**src/rtl/exception_sequencer.sv**
```systemverilog
// exception_sequencer
// Exception entry/return sequencer. When a retiring instruction carries an
// enabled cause, it pulses jisr, latches the cause context, writes the four
// exception SPRs (ESR, ECA, EPC, EDATA), redirects the PC to the handler, and
// stalls fetch/issue while it does so. An eret retiring in the handler
// restores sr and mode and returns to the latched EPC. Cause 0 aborts any
// sequence in progress and restarts exception entry.
//
// Ports:
//   clk, reset            rising-edge clock, async active-high reset
//   ca[22:0]              level cause lines, index 0 = highest priority
//   sr[31:0]              status register (sr[i] enables maskable cause i)
//   mode                  current mode, 1 = user
//   instr_done, eret      retire strobe and return-from-exception flag
//   pc, next_pc, ea       retiring PC, its successor, effective address
//   jisr                  one-cycle exception-entry pulse
//   il, rpt               latched interrupt level and repeat flag
//   spr_we/sel/wdata      SPR write port (0=ESR 1=ECA 2=EPC 3=EDATA)
//   pc_load, pc_target    PC redirect
//   sr_clear, sr_restore  sr clear / restore-from-ESR strobes
//   mode_out              mode to apply
//   busy                  stalls fetch/issue
module exception_sequencer #(
    parameter logic [31:0] SISR_ADDR = 32'h0000_0100,
    parameter int          NMASK_LO  = 6
) (
    input  logic        clk,
    input  logic        reset,
    input  logic [22:0] ca,
    input  logic [31:0] sr,
    input  logic        mode,
    input  logic        instr_done,
    input  logic        eret,
    input  logic [31:0] pc,
    input  logic [31:0] next_pc,
    input  logic [31:0] ea,
    output logic        jisr,
    output logic [4:0]  il,
    output logic        rpt,
    output logic        spr_we,
    output logic [1:0]  spr_sel,
    output logic [31:0] spr_wdata,
    output logic        pc_load,
    output logic [31:0] pc_target,
    output logic        sr_clear,
    output logic        sr_restore,
    output logic        mode_out,
    output logic        busy
);

    typedef enum logic [2:0] {
        ST_IDLE    = 3'd0,
        ST_SAVE    = 3'd1,
        ST_VECTOR  = 3'd2,
        ST_HANDLER = 3'd3,
        ST_RESTORE = 3'd4
    } state_t;

    // Lowest set index of the cause vector (index 0 has highest priority).
    function automatic logic [4:0] lowest_index(input logic [22:0] v);
        logic [4:0] idx;
        idx = 5'd0;
        for (int i = 22; i >= 0; i--) begin
            if (v[i]) begin
                idx = 5'(i);
            end else begin
                idx = idx;
            end
        end
        return idx;
    endfunction

    state_t      state_r;
    logic [1:0]  cnt_r;
    logic [22:0] mca_r;
    logic [31:0] sr_r;
    logic        mode_r;
    logic [31:0] ea_r;
    logic [31:0] epc_r;

    logic [22:0] mca_s;
    logic [4:0]  il_s;
    logic        rpt_s;
    logic [31:0] epc_s;
    logic        enter_s;
    logic [1:0]  cnt_next_s;
    logic [31:0] save_data_s;

    // Cause masking, priority resolution and entry decision.
    always_comb begin
        mca_s = 23'd0;
        for (int i = 0; i < 23; i++) begin
            if (i < NMASK_LO) begin
                mca_s[i] = ca[i];
            end else begin
                mca_s[i] = ca[i] & sr[i];
            end
        end
        il_s  = lowest_index(mca_s);
        // Causes 3 and 4 re-execute the faulting instruction on return.
        rpt_s = (il_s == 5'd3) || (il_s == 5'd4);
        epc_s = rpt_s ? pc : next_pc;
        // Outside IDLE only cause 0 may (re)start exception entry.
        if (state_r == ST_IDLE) begin
            enter_s = instr_done && (mca_s != 23'd0);
        end else begin
            enter_s = instr_done && mca_s[0];
        end
    end

    // SPR word for the next save slot, taken from the latched context.
    always_comb begin
        cnt_next_s = cnt_r + 2'd1;
        case (cnt_next_s)
            2'd1:    save_data_s = {9'd0, mca_r};
            2'd2:    save_data_s = epc_r;
            2'd3:    save_data_s = ea_r;
            default: save_data_s = sr_r;
        endcase
    end

    // Sequencer FSM with registered outputs aligned to the state they belong to.
    always_ff @(posedge clk or posedge reset) begin
        if (reset) begin
            state_r    <= ST_IDLE;
            cnt_r      <= 2'd0;
            mca_r      <= 23'd0;
            sr_r       <= 32'd0;
            mode_r     <= 1'b0;
            ea_r       <= 32'd0;
            epc_r      <= 32'd0;
            jisr       <= 1'b0;
            il         <= 5'd0;
            rpt        <= 1'b0;
            spr_we     <= 1'b0;
            spr_sel    <= 2'd0;
            spr_wdata  <= 32'd0;
            pc_load    <= 1'b0;
            pc_target  <= 32'd0;
            sr_clear   <= 1'b0;
            sr_restore <= 1'b0;
            mode_out   <= 1'b0;
            busy       <= 1'b0;
        end else begin
            jisr       <= 1'b0;
            spr_we     <= 1'b0;
            pc_load    <= 1'b0;
            sr_clear   <= 1'b0;
            sr_restore <= 1'b0;
            if (enter_s) begin
                // First SAVE cycle writes ESR from the live sr, which is being latched now.
                state_r   <= ST_SAVE;
                cnt_r     <= 2'd0;
                jisr      <= 1'b1;
                il        <= il_s;
                rpt       <= rpt_s;
                mca_r     <= mca_s;
                sr_r      <= sr;
                mode_r    <= mode;
                ea_r      <= ea;
                epc_r     <= epc_s;
                spr_we    <= 1'b1;
                spr_sel   <= 2'd0;
                spr_wdata <= sr;
                mode_out  <= 1'b0;
                busy      <= 1'b1;
            end else begin
                case (state_r)
                    ST_IDLE: begin
                        mode_out <= mode;
                        busy     <= 1'b0;
                    end
                    ST_SAVE: begin
                        if (cnt_r == 2'd3) begin
                            state_r   <= ST_VECTOR;
                            cnt_r     <= 2'd0;
                            pc_load   <= 1'b1;
                            pc_target <= SISR_ADDR;
                            sr_clear  <= 1'b1;
                            mode_out  <= 1'b0;
                            busy      <= 1'b1;
                        end else begin
                            cnt_r     <= cnt_next_s;
                            spr_we    <= 1'b1;
                            spr_sel   <= cnt_next_s;
                            spr_wdata <= save_data_s;
                            busy      <= 1'b1;
                        end
                    end
                    ST_VECTOR: begin
                        state_r  <= ST_HANDLER;
                        mode_out <= 1'b0;
                        busy     <= 1'b0;
                    end
                    ST_HANDLER: begin
                        if (instr_done && eret) begin
                            state_r    <= ST_RESTORE;
                            pc_load    <= 1'b1;
                            pc_target  <= epc_r;
                            sr_restore <= 1'b1;
                            mode_out   <= mode_r;
                            busy       <= 1'b1;
                        end else begin
                            mode_out <= 1'b0;
                            busy     <= 1'b0;
                        end
                    end
                    ST_RESTORE: begin
                        state_r  <= ST_IDLE;
                        mode_out <= mode;
                        busy     <= 1'b0;
                    end
                    default: begin
                        state_r  <= ST_IDLE;
                        cnt_r    <= 2'd0;
                        mode_out <= 1'b0;
                        busy     <= 1'b0;
                    end
                endcase
            end
        end
    end

endmodule

```
**config.mk**
```make
export PLATFORM = ihp-sg13g2
export DESIGN_NAME = exception_sequencer
export DESIGN_NICKNAME = d
export VERILOG_FILES = /design/src/rtl/exception_sequencer.sv
export SDC_FILE = /design/constraint.sdc
export NUM_CORES = 1
export LEC_CHECK = 0
export BUFFER_PORTS_ARGS = -buffer_cell sg13g2_buf_4
export CAP_MARGIN = 20
export CORE_UTILIZATION = 48
export CTS_CLUSTER_DIAMETER = 80
export DETAILED_ROUTE_END_ITERATION = 10
export PLACE_DENSITY = 0.77
export REMOVE_ABC_BUFFERS = 1
export SETUP_SLACK_MARGIN = 0.15
export SYNTH_ARGS = -nofsm -noshare
export SYNTH_HDL_FRONTEND = slang
export SYNTH_SLANG_ARGS = --single-unit
export TNS_END_PERCENT = 1
```
**constraint.sdc**
```tcl
create_clock -name clk -period 3.7 [get_ports clk]
set_input_delay 0.74 -clock clk [delete_from_list [all_inputs] [get_ports clk]]
set_output_delay 0.74 -clock clk [all_outputs]
set_load 0.02 [all_outputs]
```
**ihp-sg13g2_excerpts/config.mk**
```make
# Excerpt of ihp-sg13g2/config.mk
# The design's config.mk overrides what is set with ?=.
export DONT_USE_CELLS += \
sg13g2_lgcp_1 \
sg13g2_sighold \
sg13g2_slgcp_1 \
sg13g2_dfrbp_2
export IO_PLACER_V ?= Metal2
export IO_PLACER_H ?= Metal3
export MIN_ROUTING_LAYER    ?= Metal2
export MAX_ROUTING_LAYER    ?= Metal5
```
**ihp-sg13g2_excerpts/tech.lef**
```lef
# Excerpt of ihp-sg13g2/lef/sg13g2_tech.lef
LAYER Metal1
  TYPE ROUTING ;
  DIRECTION HORIZONTAL ;
  PITCH 0.42 ;
  WIDTH 0.16 ;
END Metal1
LAYER Metal2
  TYPE ROUTING ;
  DIRECTION VERTICAL ;
  PITCH 0.48 ;
  WIDTH 0.20 ;
END Metal2
LAYER Metal3
  TYPE ROUTING ;
  DIRECTION HORIZONTAL ;
  PITCH 0.42 ;
  WIDTH 0.20 ;
END Metal3
LAYER Metal4
  TYPE ROUTING ;
  DIRECTION VERTICAL ;
  PITCH 0.48 ;
  WIDTH 0.20 ;
END Metal4
LAYER Metal5
  TYPE ROUTING ;
  DIRECTION HORIZONTAL ;
  PITCH 0.42 ;
  WIDTH 0.20 ;
END Metal5
# Excerpt of ihp-sg13g2/lef/sg13g2_stdcell.lef
SITE CoreSite
  CLASS CORE ;
  SIZE 0.48 BY 3.78 ;
END CoreSite
```
**ihp-sg13g2_excerpts/setRC.tcl**
```tcl
# Excerpt of ihp-sg13g2/setRC.tcl
# kohm/um and pF/um, for estimates until the routed wires are extracted.
set_layer_rc -layer Metal2 -resistance 2.53519E-03 -capacitance 1.69121E-04
set_layer_rc -layer Metal3 -resistance 1.54329E-03 -capacitance 1.82832E-04
set_layer_rc -layer Metal4 -resistance 6.31424E-04 -capacitance 1.66454E-04
set_layer_rc -layer Metal5 -resistance 6.84051E-04 -capacitance 8.57431E-05
set_wire_rc -signal -resistance 2.07259E-03 -capacitance 1.73072E-04
set_wire_rc -clock -resistance 2.48603E-03 -capacitance 1.44812E-04
```
**ihp-sg13g2_excerpts/cells.lib**
```liberty
/* Parts of the Liberty data used for synthesis and timing (excerpt, values as in the source). It
   holds, for a selection of cell families, the type with the most total area after synthesis (run
   1). Some cells of the worst setup path after layout (run 1) are included. Delay tables are given
   for some arcs of that path, cut to the rows and columns near its slews and loads. Of an arc's
   conditions, only those that set its delay on the path are kept. Other cells, attributes and
   tables are omitted. */
/* ihp-sg13g2/lib/sg13g2_stdcell_typ_1p20V_25C.lib */
library (sg13g2_stdcell_typ_1p20V_25C) {
  delay_model : table_lookup;
  capacitive_load_unit (1,pf);
  leakage_power_unit : "1pW";
  time_unit : "1ns";
  voltage_unit : "1V";
  nom_temperature : 25;
  nom_voltage : 1.2;
  operating_conditions (sg13g2_stdcell_typ_1p20V_25C) {
    process : 1;
    temperature : 25;
    voltage : 1.2;
  }
  lu_table_template (TIMING_DELAY_7x7ds1) {
    variable_1 : input_net_transition;
    variable_2 : total_output_net_capacitance;
  }
  cell (sg13g2_a21o_1) {
    area : 12.7008;
    pin (X) {
      direction : "output";
      function : "((A1*A2)+B1)";
      timing () {
        related_pin : "A2";
        timing_sense : positive_unate;
        timing_type : combinational;
        when : "!B1";
        cell_rise (TIMING_DELAY_7x7ds1) {
          index_1 ("0.0966, 0.174");
          index_2 ("0.0234, 0.039");
          values ( \
            "0.188922, 0.232824", \
            "0.214277, 0.258252" \
          );
        }
      }
    }
    pin (A1) {
      direction : "input";
      capacitance : 0.00271758;
    }
    pin (A2) {
      direction : "input";
      capacitance : 0.00280734;
    }
    pin (B1) {
      direction : "input";
      capacitance : 0.00263163;
    }
  }
  cell (sg13g2_buf_1) {
    area : 7.2576;
    pin (X) {
      direction : "output";
      function : "A";
      timing () {
        related_pin : "A";
        timing_sense : positive_unate;
        timing_type : combinational;
        cell_rise (TIMING_DELAY_7x7ds1) {
          index_1 ("0.0186, 0.0966, 0.174, 0.3294, 0.6408");
          index_2 ("0.001, 0.0234, 0.039, 0.0648, 0.108");
          values ( \
            "0.0497009, 0.115315, 0.158891, 0.230819, 0.350969", \
            "0.0829743, 0.149228, 0.192875, 0.26469, 0.385024", \
            "0.103788, 0.170779, 0.214343, 0.286279, 0.406452", \
            "0.132908, 0.202704, 0.246186, 0.317797, 0.437829", \
            "0.172056, 0.249008, 0.292117, 0.363637, 0.483223" \
          );
        }
      }
    }
    pin (A) {
      direction : "input";
      capacitance : 0.00226339;
    }
  }
  cell (sg13g2_dfrbpq_1) {
    area : 48.9888;
    cell_leakage_power : 510.516;
    pin (Q) {
      direction : "output";
      function : "IQ";
    }
    pin (CLK) {
      direction : "input";
      capacitance : 0.00276968;
    }
    pin (D) {
      direction : "input";
      capacitance : 0.00141962;
    }
    pin (RESET_B) {
      direction : "input";
      capacitance : 0.00508666;
    }
    ff (IQ,IQN) {
      clear : "RESET_B'";
      clocked_on : "CLK";
      next_state : "D";
    }
  }
  cell (sg13g2_mux2_1) {
    area : 18.144;
    cell_leakage_power : 246.339;
    pin (X) {
      direction : "output";
      function : "(!S*A0)+(S*A1)";
      timing () {
        related_pin : "S";
        timing_sense : negative_unate;
        timing_type : combinational;
        when : "(A0 * !A1)";
        cell_fall (TIMING_DELAY_7x7ds1) {
          index_1 ("0.0966, 0.174, 0.3294");
          index_2 ("0.001, 0.0234, 0.039");
          values ( \
            "0.171992, 0.237997, 0.274246", \
            "0.193266, 0.259153, 0.295551", \
            "0.223782, 0.289763, 0.326061" \
          );
        }
      }
    }
    pin (A0) {
      direction : "input";
      capacitance : 0.00278055;
    }
    pin (A1) {
      direction : "input";
      capacitance : 0.00288461;
    }
    pin (S) {
      direction : "input";
      capacitance : 0.00505031;
    }
  }
  cell (sg13g2_nand2_1) {
    area : 7.2576;
    cell_leakage_power : 81.2456;
    pin (Y) {
      direction : "output";
      function : "!(A*B)";
    }
    pin (A) {
      direction : "input";
      capacitance : 0.00288593;
    }
    pin (B) {
      direction : "input";
      capacitance : 0.00297812;
    }
  }
  cell (sg13g2_nand4_1) {
    area : 10.8864;
    pin (Y) {
      direction : "output";
      function : "!(A*B*C*D)";
      timing () {
        related_pin : "D";
        timing_sense : negative_unate;
        timing_type : combinational;
        cell_fall (TIMING_DELAY_7x7ds1) {
          index_1 ("0.174, 0.3294, 0.6408");
          index_2 ("0.001, 0.0234, 0.039, 0.0648");
          values ( \
            "0.1265, 0.313436, 0.436884, 0.639755", \
            "0.15249, 0.354015, 0.480567, 0.684932", \
            "0.187634, 0.422377, 0.557601, 0.77073" \
          );
        }
      }
    }
    pin (A) {
      direction : "input";
      capacitance : 0.00287103;
    }
    pin (B) {
      direction : "input";
      capacitance : 0.00301034;
    }
    pin (C) {
      direction : "input";
      capacitance : 0.00302907;
    }
    pin (D) {
      direction : "input";
      capacitance : 0.00299934;
    }
  }
  cell (sg13g2_nor4_1) {
    area : 10.8864;
    pin (Y) {
      direction : "output";
      function : "!(A+B+C+D)";
      timing () {
        related_pin : "D";
        timing_sense : negative_unate;
        timing_type : combinational;
        cell_rise (TIMING_DELAY_7x7ds1) {
          index_1 ("0.0966, 0.174, 0.3294");
          index_2 ("0.001, 0.0234, 0.039");
          values ( \
            "0.0957404, 0.36616, 0.550425", \
            "0.114737, 0.393262, 0.577371", \
            "0.142229, 0.450934, 0.636209" \
          );
        }
      }
    }
    pin (A) {
      direction : "input";
      capacitance : 0.00298675;
    }
    pin (B) {
      direction : "input";
      capacitance : 0.003003;
    }
    pin (C) {
      direction : "input";
      capacitance : 0.00297233;
    }
    pin (D) {
      direction : "input";
      capacitance : 0.00283259;
    }
  }
}
```
; ---- Yosys cells after proc, flatten, opt, wreduce, memory -nomap -nowiden
; Cells that the tools add are included.
[totals]
rom_bits = 0
output_inout_bits = 79
word_cells = 128
memories = 0
latchBits = 0
ramBits = 0
input_bits = 156
register_bits = 204
[classes]
n_mux = 60
n_shift = 0
n_div = 0
eq_ne = 17
multipliers = 0
n_bitwise = 18
add_sub_neg = 1
reduce_logical = 13
magnitude_cmp = 0
[ops]
columns = op, count
row1 = $mux W32, 6
row2 = $mux W5, 23
row3 = $pmux W32 S3, 1
row4 = $pmux W32 S2, 1
row5 = $reduce_bool A23 Y1, 1
row6 = $and A1 B1 Y1, 17
row7 = $mux W1, 16
row8 = $pmux W3 S4, 1
row9 = $mux W2, 5
row10 = $mux W3, 3
row11 = $ne A2 B2 Y1 const B, 4
row12 = $eq A2 B2 Y1 const B, 3
row13 = $eq A3 B2 Y1 const B, 2
row14 = $ne A3 B3 Y1 const B, 2
row15 = $eq A5 B2 Y1 const B, 1
row16 = $eq A5 B3 Y1 const B, 1
row17 = $pmux W1 S2, 2
row18 = $pmux W2 S2, 1
row19 = $reduce_and A4 Y1, 1
row20 = $reduce_bool A2 Y1, 2
row21 = $reduce_or A4 Y1, 1
row22 = $eq A3 B1 Y1 const B, 1
row23 = $eq A3 B3 Y1 const B, 1
row24 = $logic_and A1 B1 Y1, 3
row25 = other kinds (10), 10

; ---- Logic depth before layout (Yosys ltp)
; Gate-level depths: netlist (run 1).
[logic_depth]
depth_word = 27
depth_mapped = 12
mapped_depth_nobuf = 8

; ---- Worst setup path after synthesis (run 1)
; No wires, ideal clock.
[synth_timing]
path_kind = input to register
from = in ca[4]
to = reg epc_r[10]
setup_slack_ps = 1680
required_ps = 3580
setup_time_ps = 120
t_arrival_ps = 1900
stages = 9
path_buffers = 2
path_cell_list = nor2b_1 a221oi_1 and4_1 a221oi_1 buf_1 nor4_2 buf_8 o21ai_1 nand3_1
[synth_via]
elab_chain_len = 8
word_cells_on_any_way = 12
classes_between = eq/ne: 2 / mux: 7 / reduce/logical: 3
[synth_rtl]
columns = element, line_no
row1 = "start, declared", 29  ; input logic [22:0] ca,
row2 = $mux W5 (5 in a row), 64  ; if (v[i]) begin
row3 = $eq A5 B2 Y1 / $eq A5 B3 Y1 (equally long branches), 101  ; rpt_s = (il_s == 5'd3) || (il_s == 5'd4);
row4 = $logic_or A1 B1 Y1, 101
row5 = $mux W32, 102  ; epc_s = rpt_s ? pc : next_pc;
row6 = "end signal, assigned", 161  ; epc_r <= epc_s;
row7 = "end, declared", 79  ; logic [31:0] epc_r;
; Several ways; a longest one is shown, not always the timed one.
; A chain may end at the register's enable or synchronous reset.

; ---- Final worst setup path (run 1)
[layout_timing]
from = in ca[18]
to = reg ea_r[27]
[layout_via]
elab_chain_len = 4
[layout_rtl]
columns = element, line_no
row1 = $and A1 B1 Y1, 96  ; mca_s[i] = ca[i] & sr[i];
row2 = $reduce_bool A23 Y1, 105  ; enter_s = instr_done && (mca_s != 23'd0);
row3 = $logic_and A1 B1 Y1, 105
row4 = $mux W1, 104  ; if (state_r == ST_IDLE) begin
row5 = "end signal, assigned", 130  ; ea_r <= 32'd0;
row6 = "end signal, assigned", 160  ; ea_r <= ea;
row7 = "end, declared", 78  ; logic [31:0] ea_r;
; No other way between the ends.

; ---- The excerpt's cells in the synthesized netlist (run 1)
[synth_cells_by_type]
columns = lib_cell, count, area_um2
row1 = dfrbpq_1, 172, 8426.1
row2 = mux2_1, 75, 1360.8
row3 = nand2_1, 153, 1110.4
row4 = nand4_1, 36, 391.9
row5 = buf_1, 45, 326.6
row6 = a21o_1, 6, 76.2
row7 = nor4_1, 4, 43.5
row8 = types not in the excerpt (21), 409, 3844.4
row9 = all cells, 900, 15580.0

; ---- Slew, load and delay along the final worst setup path (run 1)
; Extracted parasitics: loads include the wires, and delays are computed at the effective capacitance, not at the whole load.
[layout_launch]
path_kind = input to register
input_arrival_ns = 0.7400
[layout_arcs]
columns = lib_cell, pins, edge_in_out, wire_delay_in_ns, input_slew_ns, load_pF, arc_delay_ns, t_out_ns
row1 = buf_4, A -> X, fall -> fall, 0.0001, 0.0001, 0.0085, 0.0588, 0.7988
row2 = a22oi_1, A2 -> Y, fall -> rise, 0.0000, 0.0210, 0.0175, 0.1585, 0.9574
row3 = nand4_1, D -> Y, rise -> fall, 0.0003, 0.1777, 0.0248, 0.3251, 1.2828
row4 = nor4_1, D -> Y, fall -> rise, 0.0008, 0.2981, 0.0047, 0.1868, 1.4705
row5 = a21o_1, A2 -> X, rise -> rise, 0.0000, 0.1725, 0.0347, 0.2454, 1.7160
row6 = buf_1, A -> X, rise -> rise, 0.0001, 0.1493, 0.0460, 0.2266, 1.9427
row7 = buf_1, A -> X, rise -> rise, 0.0008, 0.1926, 0.0377, 0.2140, 2.1575
row8 = buf_1, A -> X, rise -> rise, 0.0007, 0.1593, 0.0377, 0.2064, 2.3646
row9 = buf_1, A -> X, rise -> rise, 0.0004, 0.1594, 0.0468, 0.2318, 2.5968
row10 = mux2_1, S -> X, rise -> fall, 0.0008, 0.1959, 0.0032, 0.2041, 2.8017
[layout_capture]
t_arrival_ns = 2.8018
required_ns = 3.9502
setup_slack_ns = 1.1485

==> results of run 1 <==
## power groups by stage
| stage | clock network, W | registers, W | logic [W] |
|---|---|---|---|
| after floorplan | 0 | 0.00361 | 0.000931 |
| after global placement | 0 | 0.00349 | 0.00184 |
| after detailed placement | 0 | 0.00351 | 0.00187 |
| after CTS | 0.00192 | 0.00349 | 0.00189 |
| after global routing | 0.00201 | 0.00353 | 0.00206 |
| final | 0.00192 | 0.00349 | 0.00189 |
## cell usage after synthesis, types with 3 or more instances
cell        n  area [um^2]
buf_4       6         87.1
buf_1      45          327
and2_1     43          390
a21oi_1    30          272
nand2_1   153         1110
dfrbpq_1  172         8430
nand3_1    38          345
and4_1      3         43.5
nor2_1     37          269
nor3_1      5         45.4
mux2_1     75         1360
buf_8       3         70.8
nand2b_1    4         36.3
a22oi_1    55          597
nand4_1    36          392
inv_1      15         81.6
a221oi_1    7          102
nor2b_1     6         54.4
a21o_1      6         76.2
nor4_1      4         43.5
o21ai_1   122         1110
buf_2      27          245
## path summary, 6_finish.rpt
kind,from,to,slack [ps],cells past startpoint
min,pc_target[18],pc_target[18],280,2
min in group asynchronous,reset,ea_r[12],840,3
max in group asynchronous,reset,pc_target[6],2060,6
min reg2reg,pc_target[18],pc_target[18],280,2
max,ca[18],ea_r[27],1150,10
max reg2reg,state_r[0],spr_wdata[11],1700,10
## flip-flops by register name, summed over array words and instances (netlist names), 2 cells and up
register   cells
il             5
epc_r         32
state_r        3
spr_sel        2
spr_wdata     32
cnt_r          2
mca_r         23
ea_r          32
pc_target     32
## layout make-up
type	instances	area [um^2]
Clock buffer	49	1500
Clock inverter	12	65.3
Fill cell	1546	11200
Inverter	16	88.9
Multi-Input combinational cell	631	6340
Sequential cell	172	8430
Timing Repair Buffer	360	4320
## cells in the final DEF (no fill, tap or decap)
cell and count:
buf_4 234, dfrbpq_1 172, nand2_1 153, buf_1 123
o21ai_1 122, mux2_1 75, a22oi_1 55, and2_1 43
nand3_1 38, nor2_1 37, nand4_1 36, buf_8 33
a21oi_1 30, inv_1 27, buf_16 16, a221oi_1 7
nor2b_1 6, a21o_1 6, nor3_1 5, nor4_1 4
nand2b_1 4, and4_1 3, buf_2 3, and3_1 2
or2_1 2, inv_2 1, or3_1 1, or4_1 1
nor4_2 1
## worst max-delay path, cell delays in order
cell and delay (ps):
buf_4 60, a22oi_1 160, nand4_1 330, nor4_1 190, a21o_1 250, buf_1 230, buf_1 210, buf_1 210
buf_1 230, mux2_1 200
## layer usage
metal   vias up  share of wire, %
Metal1     3987                 -
Metal2     3700                51
Metal3      259                45
Metal4        2               4.4
Metal5        -             0.049
## through the flow
| step | instances | hold slack, ps | worst slack [ps] | utilization (%) | cell area, um^2 |
|---|---|---|---|---|---|
| final | 1240 | 280 | 1150 | 65.0 | 20700 |
| after global routing | 1240 | 293 | 1080 | 65.0 | 20700 |
| after CTS | 1240 | 285 | 1230 | 65.0 | 20700 |
| after detailed placement | 1179 | 278 | 848 | 60.1 | 19200 |
| after global placement | 1179 | 273 | 950 | 60.1 | 19200 |
| after floorplan | 819 | 262 | -1380 | - | 14900 |
## logic make-up (layout without fill, tap and decap cells)
kind of cell | count (synthesis) | after routing | synth area share [%]
compound gates | 220 | 220 | 13.8
mux | 75 | 75 | 8.73
flops | 172 | 172 | 54.1
simple gates | 336 | 336 | 18.1
buf+inv | 97 | 437 | 5.25
==> flow_summary.json, run 1 <==
{
  "pwr-share-clk_pct": 26.3,
  "p_sw_share_pct": 26.1,
  "dr.pass1.iters": 5,
  "pwr-share-seq_pct": 47.8,
  "timing.slew.headroom_pct": 82.5,
  "num-nets-final": 1386,
  "drv_slew": 0,
  "grt_use_metal3_pct": 18.7,
  "cts.path.max_buffers": 3,
  "internal_power_w": 0.00539,
  "drt_wl_total_um": 41000,
  "die_w_um": 215,
  "clkLatencyLatePin_ps": 370,
  "nWellTaps": 0,
  "ys.flop_type": "dfrbpq_1",
  "cts_tree": "built",
  "cts_inserted_buffers": 49,
  "start_kind": "primary input",
  "power_w": 0.00730,
  "portBuffers": 234,
  "num_rows": 47,
  "initialDrtViolationCount": 523,
  "synth-seq-cells": 172,
  "vdd_ir_drop_max_mv": 7.28,
  "drive_above_1_share_pct": 23.2,
  "via_per_inst": 6.41,
  "crit_arrival_ps": 2800,
  "grt_use_metal2_pct": 28.7,
  "cap_viol_max_count": 0,
  "hold_viol_final": 0,
  "hp-class": "register to register",
  "criticalPathCategory": "primary input to register",
  "synth.cell_area_mm2": 0.0156,
  "ys_warn_count": 1,
  "fin_tns_setup_ps": 0,
  "skew_ps": 5.68,
  "finalSetupViolCount": 0,
  "rsz0062_at_grt": "false",
  "initial_core_util_pct": 48.9,
  "worst_pin_slew_ps": 438,
  "ant_nets": 0,
  "dp_hpwl_um": 32700,
  "antenna_found_initial": 0,
  "dr_wl_metal4_um": 1790,
  "drc": 0,
  "area_growth_pct": 33.1,
  "powerDensity_mw_per_mm2": 352,
  "use_metal4_pct": 0.447,
  "p_leak_nw": 870,
  "post-route-min-period_ps": 2550,
  "synth_cell_type_count": 28,
  "critPathCaptureType": "register",
  "violations": "max-fanout violations",
  "p_sw_w": 0.00191,
  "wl_metal3_um": 18300,
  "wl_metal2_um": 20900,
  "period_share_pct": 69.0,
  "cp_max_fo": 8,
  "status": "complete, but fails checks",
  "gp_congestion": 0.529,
  "drv_fanout": 1,
  "grt_start_max_net_pins": 17,
  "synth_area_per_cell_um2": 17.3,
  "die_area_mm2": 0.0463,
  "cts.clk_slew.worst_paths_ps": 20,
  "combPwrFrac_pct": 25.9,
  "cts-resized-gates": 0,
  "grt_overflow": 0,
  "grt_pass1_vias": 8249,
  "ctsHtreeMaxLevel": 5,
  "wl_per_cell_um": 33.1,
  "antenna_cells": 0,
  "netlist_instances": 900,
  "max_freq_mhz": 392,
  "top_usage_layer": "Metal2",
  "grt_usage_pct": 11.7,
  "io_pins": 235,
  "clock-root-buffer": "buf_8",
  "cts_hold_buffers": 0,
  "grt_pass1_wl_um": 61400,
  "dieHeight_um": 215,
  "vias": 7948,
  "ys_seq_area_share_pct": 54.1,
  "required_ps": 3950,
  "placeableCoreArea_mm2": 0.0319,
  "clock_sinks": 172,
  "cts_setup_buffers": 0
}
Power figures use the tool's default switching activity.
==> run 2: changes to the inputs <==
CORE_UTILIZATION = 53   (was 48)
PLACE_DENSITY = 0.81   (was 0.77)
clock period = 2.6 ns   (was 3.7 ns; I/O delays follow)
==> flow_summary.json, run 2 (synthesis gave the netlist of run 1 again) <==
{
  "status": "complete, but fails checks",
  "violations": "max-fanout violations",
  "ant_nets": 0,
  "antenna_cells": 0,
  "crit_arrival_ps": 2320,
  "die_area_mm2": 0.0426,
  "worst_pin_slew_ps": 399,
  "required_ps": 2840,
  "cap_viol_max_count": 0,
  "num_rows": 44,
  "antenna_found_initial": 0,
  "place_ws_ps": 161,
  "clock_sinks": 172,
  "fin_util_pct": 73.6,
  "r2r-start": "state_r[0]",
  "fillers": 1248,
  "portBuffers": 234,
  "cts_hold_buffers": 0,
  "min_path_cells": 2,
  "p_leak_nw": 651,
  "cts-resized-gates": 0,
  "rr_endpoint": "spr_wdata[17]",
  "multiInputGateArea_mm2": 0.00634,
  "grt_usage_pct": 12.4,
  "skew_ps": 6.58,
  "ctsHtreeMaxLevel": 5,
  "drv_slew": 0,
  "clock-root-buffer": "buf_8",
  "grt_overflow": 0,
  "area_growth_pct": 34.2,
  "placeableCoreArea_mm2": 0.0284,
  "post-route-min-period_ps": 2090,
  "grt_pass1_wl_um": 59700,
  "die_w_um": 206,
  "initialDrtViolationCount": 620,
  "vias": 8108,
  "layout_common_cells": "buf_4 (240), dfrbpq_1 (172), nand2_1 (153)",
  "vdd_ir_drop_max_mv": 7.25,
  "via_per_inst": 6.48,
  "grt_pass1_vias": 8171,
  "hold_viol_final": 0,
  "power_w": 0.0104,
  "clkLatencyLatePin_ps": 370,
  "drv_fanout": 1,
  "io_pins": 235,
  "initial_core_util_pct": 54.8,
  "num-nets-final": 1397,
  "cts_inserted_buffers": 49,
  "hold_ws_ps": 283,
  "dieHeight_um": 206,
  "worst_slack_ps": 512,
  "layout.cells.most_common": "buf_4",
  "dr.pass1.iters": 5,
  "finalSetupViolCount": 0,
  "criticalPathCategory": "primary input to register",
  "critPathCaptureType": "register",
  "cts_setup_buffers": 0,
  "wl_per_cell_um": 32.2,
  "max_freq_mhz": 479,
  "start_kind": "primary input",
  "grt_start_max_net_pins": 17,
  "drt_wl_total_um": 40300,
  "nWellTaps": 0,
  "period_share_pct": 80.3,
  "whs_endpoint": "pc_target[4]",
  "hp-start": "pc_target[4]",
  "dp_hpwl_um": 32100,
  "hp-class": "register to register",
  "powerDensity_mw_per_mm2": 498,
  "seq_area_mm2": 0.00843,
  "gp_congestion": 0.548,
  "cts.path.max_buffers": 3,
  "drc": 0,
  "cp_max_fo": 8,
  "timing.slew.headroom_pct": 84.1,
  "cts_tree": "built",
  "drive_above_1_share_pct": 24.7,
  "cts.clk_slew.worst_paths_ps": 30,
  "rrSetupSlack_ps": 720,
  "rsz0062_at_grt": "false",
  "reg2reg_depth": 9
}
-- run 2: worst max path at each step --
| stage | to | cells past startpoint | start |
|---|---|---|---|
| 6_report | pc_target[29] | 9 | ca[18] |
| 5_1_grt | pc_target[5] | 9 | ca[19] |
| 4_1_cts | pc_target[29] | 9 | ca[18] |
| 3_5_place_dp | pc_target[10] | 9 | ca[18] |
| 3_3_place_gp | pc_target[31] | 9 | ca[19] |
| 2_1_floorplan | pc_target[0] | 6 | ca[1] |
-- run 2: power breakdown --
group / total (W) / switching [W] / internal, W
Clock: 0.00272 / 0.000877 / 0.00184
Combinational: 0.00270 / 0.00147 / 0.00123
Sequential: 0.00499 / 0.000351 / 0.00463
-- run 2: metal layers --
layer / share of wire [%] / routed length, um / GRT usage, %
Metal2: 50 / 20300 / 30.9
Metal3: 45 / 18000 / 19.7
Metal4: 4.9 / 1990 / 0.292
Metal5: 0.047 / 19 / 0
-- run 2: per-stage QoR --
| stage | cell area, um^2 | instances | setup TNS [ps] |
|---|---|---|---|
| 2_1_floorplan | 14900 | 819 | -379540 |
| 3_3_place_gp | 19300 | 1190 | 0 |
| 3_5_place_dp | 19300 | 1190 | 0 |
| 4_1_cts | 20900 | 1251 | 0 |
| 5_1_grt | 20900 | 1251 | 0 |
| 6_report | 20900 | 1251 | 0 |
-- run 2: critical path: stages --
cell	delay, ps
buf_4	60
a22oi_1	150
nand4_1	340
nor4_1	190
a21o_1	250
nand3_1	380
buf_4	200
buf_2	130
o21ai_1	110
-- run 2: area by class of cell --
| cell class | count | area share (%) |
|---|---|---|
| repair buffers | 371 | 21.4 |
| multi-input cells | 631 | 30.3 |
| inverters | 16 | 0.425 |
| clock inverters | 12 | 0.312 |
| clock buffers | 49 | 7.20 |
| flip-flops and latches | 172 | 40.3 |
==> run 3: changes to the inputs <==
clock period = 2.2 ns   (was 2.6 ns; I/O delays follow)
==> flow_summary.json, run 3 (synthesis gave the netlist of run 1 again) <==
{
  "status": "complete, but fails checks",
  "violations": "max-fanout violations",
  "required_ps": 2420,
  "worstPathCellList": "buf_4, a22oi_1, nand4_1, nor4_1, a21o_1, nand3_1, buf_1, buf_1, o21ai_1",
  "crit_buf_inv": 3,
  "reg2reg_depth": 9,
  "cp_slowest_cell": "nand4_1",
  "rsz0062_at_grt": "false",
  "cp_top_family": "simple AND/OR/NAND/NOR gates",
  "cap_viol_max_count": 0,
  "worst_pin_slew_ps": 462,
  "hp-class": "primary input to register",
  "via_per_inst": 6.49,
  "dieHeight_um": 206,
  "hold_viol_final": 0,
  "whs_endpoint": "spr_wdata[0]",
  "timing.slew.headroom_pct": 81.6,
  "initialDrtViolationCount": 578,
  "num_rows": 44,
  "start_kind": "primary input",
  "nWellTaps": 0,
  "portBuffers": 234,
  "p_leak_nw": 648,
  "grt_overflow": 0,
  "criticalPathCategory": "primary input to register",
  "wl_metal2_um": 20300,
  "wl_per_cell_um": 32.0,
  "r2r-start": "state_r[1]",
  "vias": 8251,
  "layout_common_cells": "buf_4 (239), dfrbpq_1 (172), nand2_1 (153)",
  "rr_endpoint": "pc_target[13]",
  "dr_wl_metal4_um": 2330,
  "period_share_pct": 83.9,
  "crit_arrival_ps": 2070,
  "clock_sinks": 172,
  "layout.cells.most_common": "buf_4",
  "cts_tree": "built",
  "fillers": 1205,
  "fin_tns_setup_ps": 0,
  "slowest_delay_ps": 310,
  "cts_hold_buffers": 0,
  "wl_metal3_um": 18000,
  "critPathCaptureType": "register",
  "min_path_cells": 3,
  "io_pins": 235,
  "ant_nets": 0,
  "crit_top_cell": "buf_1",
  "place_ws_ps": 33.1,
  "clock-root-buffer": "buf_8",
  "hold_ws_ps": 220,
  "drc": 0,
  "placeableCoreArea_mm2": 0.0284,
  "cts.path.max_buffers": 3,
  "max_freq_mhz": 542,
  "drv_fanout": 1,
  "grt_pass1_vias": 8322,
  "cts.clk_slew.worst_paths_ps": 30,
  "drt_wl_total_um": 40700,
  "powerDensity_mw_per_mm2": 584,
  "dr.pass1.iters": 5,
  "cts-resized-gates": 0,
  "top_layer_used": "Metal5",
  "hp-start": "sr[0]",
  "post-route-min-period_ps": 1850,
  "skew_ps": 20.1,
  "grt_pass1_wl_um": 60700,
  "antenna_found_initial": 0,
  "area_growth_pct": 35.4,
  "die_w_um": 206,
  "ctsHtreeMaxLevel": 5,
  "rrSetupSlack_ps": 420,
  "num-nets-final": 1417,
  "dp_hpwl_um": 32500,
  "clkLatencyLatePin_ps": 390,
  "drv_slew": 0,
  "cts_inserted_buffers": 49,
  "grt_start_max_net_pins": 17,
  "cts_setup_buffers": 0,
  "worst_slack_ps": 354,
  "die_area_mm2": 0.0426,
  "initial_core_util_pct": 54.8,
  "cp_max_fo": 8,
  "drive_above_1_share_pct": 24.7,
  "vdd_ir_drop_max_mv": 4.55,
  "grt_usage_pct": 12.6,
  "finalSetupViolCount": 0,
  "gp_congestion": 0.555,
  "antenna_cells": 0
}
==> run 3: changes by cell type in the layout (fill, tap and decap cells not counted) <==
cell	delta
buf_8	+3
buf_4	-1
buf_2	+3
buf_1	+15
==> run 3: per-stage QoR <==
stage / cell area, um^2 / power [W] / utilization, % / std cells
after detailed placement: 19500 / 0.00910 / 68.7 / 1210
final: 21100 / 0.0123 / 74.2 / 1271
after global routing: 21100 / 0.0128 / 74.2 / 1271
after CTS: 21100 / 0.0123 / 74.2 / 1271
after global placement: 19500 / 0.00900 / 68.7 / 1210
after floorplan: 14900 / 0.00765 / - / 819
==> run 3: tightest hold or removal path: stages <==
cell and delay [ps]:
buf_4 60, nand2_1 30, o21ai_1 40
==> run 3: worst max-delay path by stage <==
stage | slack [ps] | depth (start not counted) | to | start
3_3_place_gp | 130 | 8 | spr_wdata[28] | ca[19]
5_1_grt | 250 | 9 | pc_target[17] | state_r[1]
3_5_place_dp | 30 | 8 | spr_wdata[30] | ca[19]
6_report | 350 | 9 | pc_target[13] | sr[19]
2_1_floorplan | -2580 | 6 | pc_target[0] | ca[1]
4_1_cts | 400 | 8 | spr_wdata[30] | ca[19]
==> run 3: routing by layer <==
metal,vias up,global-route usage (%)
Metal1,4058,-
Metal2,3843,31.3
Metal3,346,19.7
Metal4,4,0.762
Metal5,-,0
==> run 3: final cells by class <==
class | instances | area, um^2 | area share (%)
clock inverters | 12 | 65.3 | 0.310
repair buffers | 391 | 4670 | 22.2
inverters | 16 | 88.9 | 0.421
multi-input cells | 631 | 6340 | 30.0
flip-flops and latches | 172 | 8430 | 39.9
clock buffers | 49 | 1500 | 7.13
==> run 3: where the power goes <==
group          switching [W]  total (W)  internal (W)
sequential          0.000407    0.00588       0.00548
clock                0.00103    0.00320       0.00217
combinational        0.00177    0.00324       0.00147
total                0.00321     0.0123       0.00912
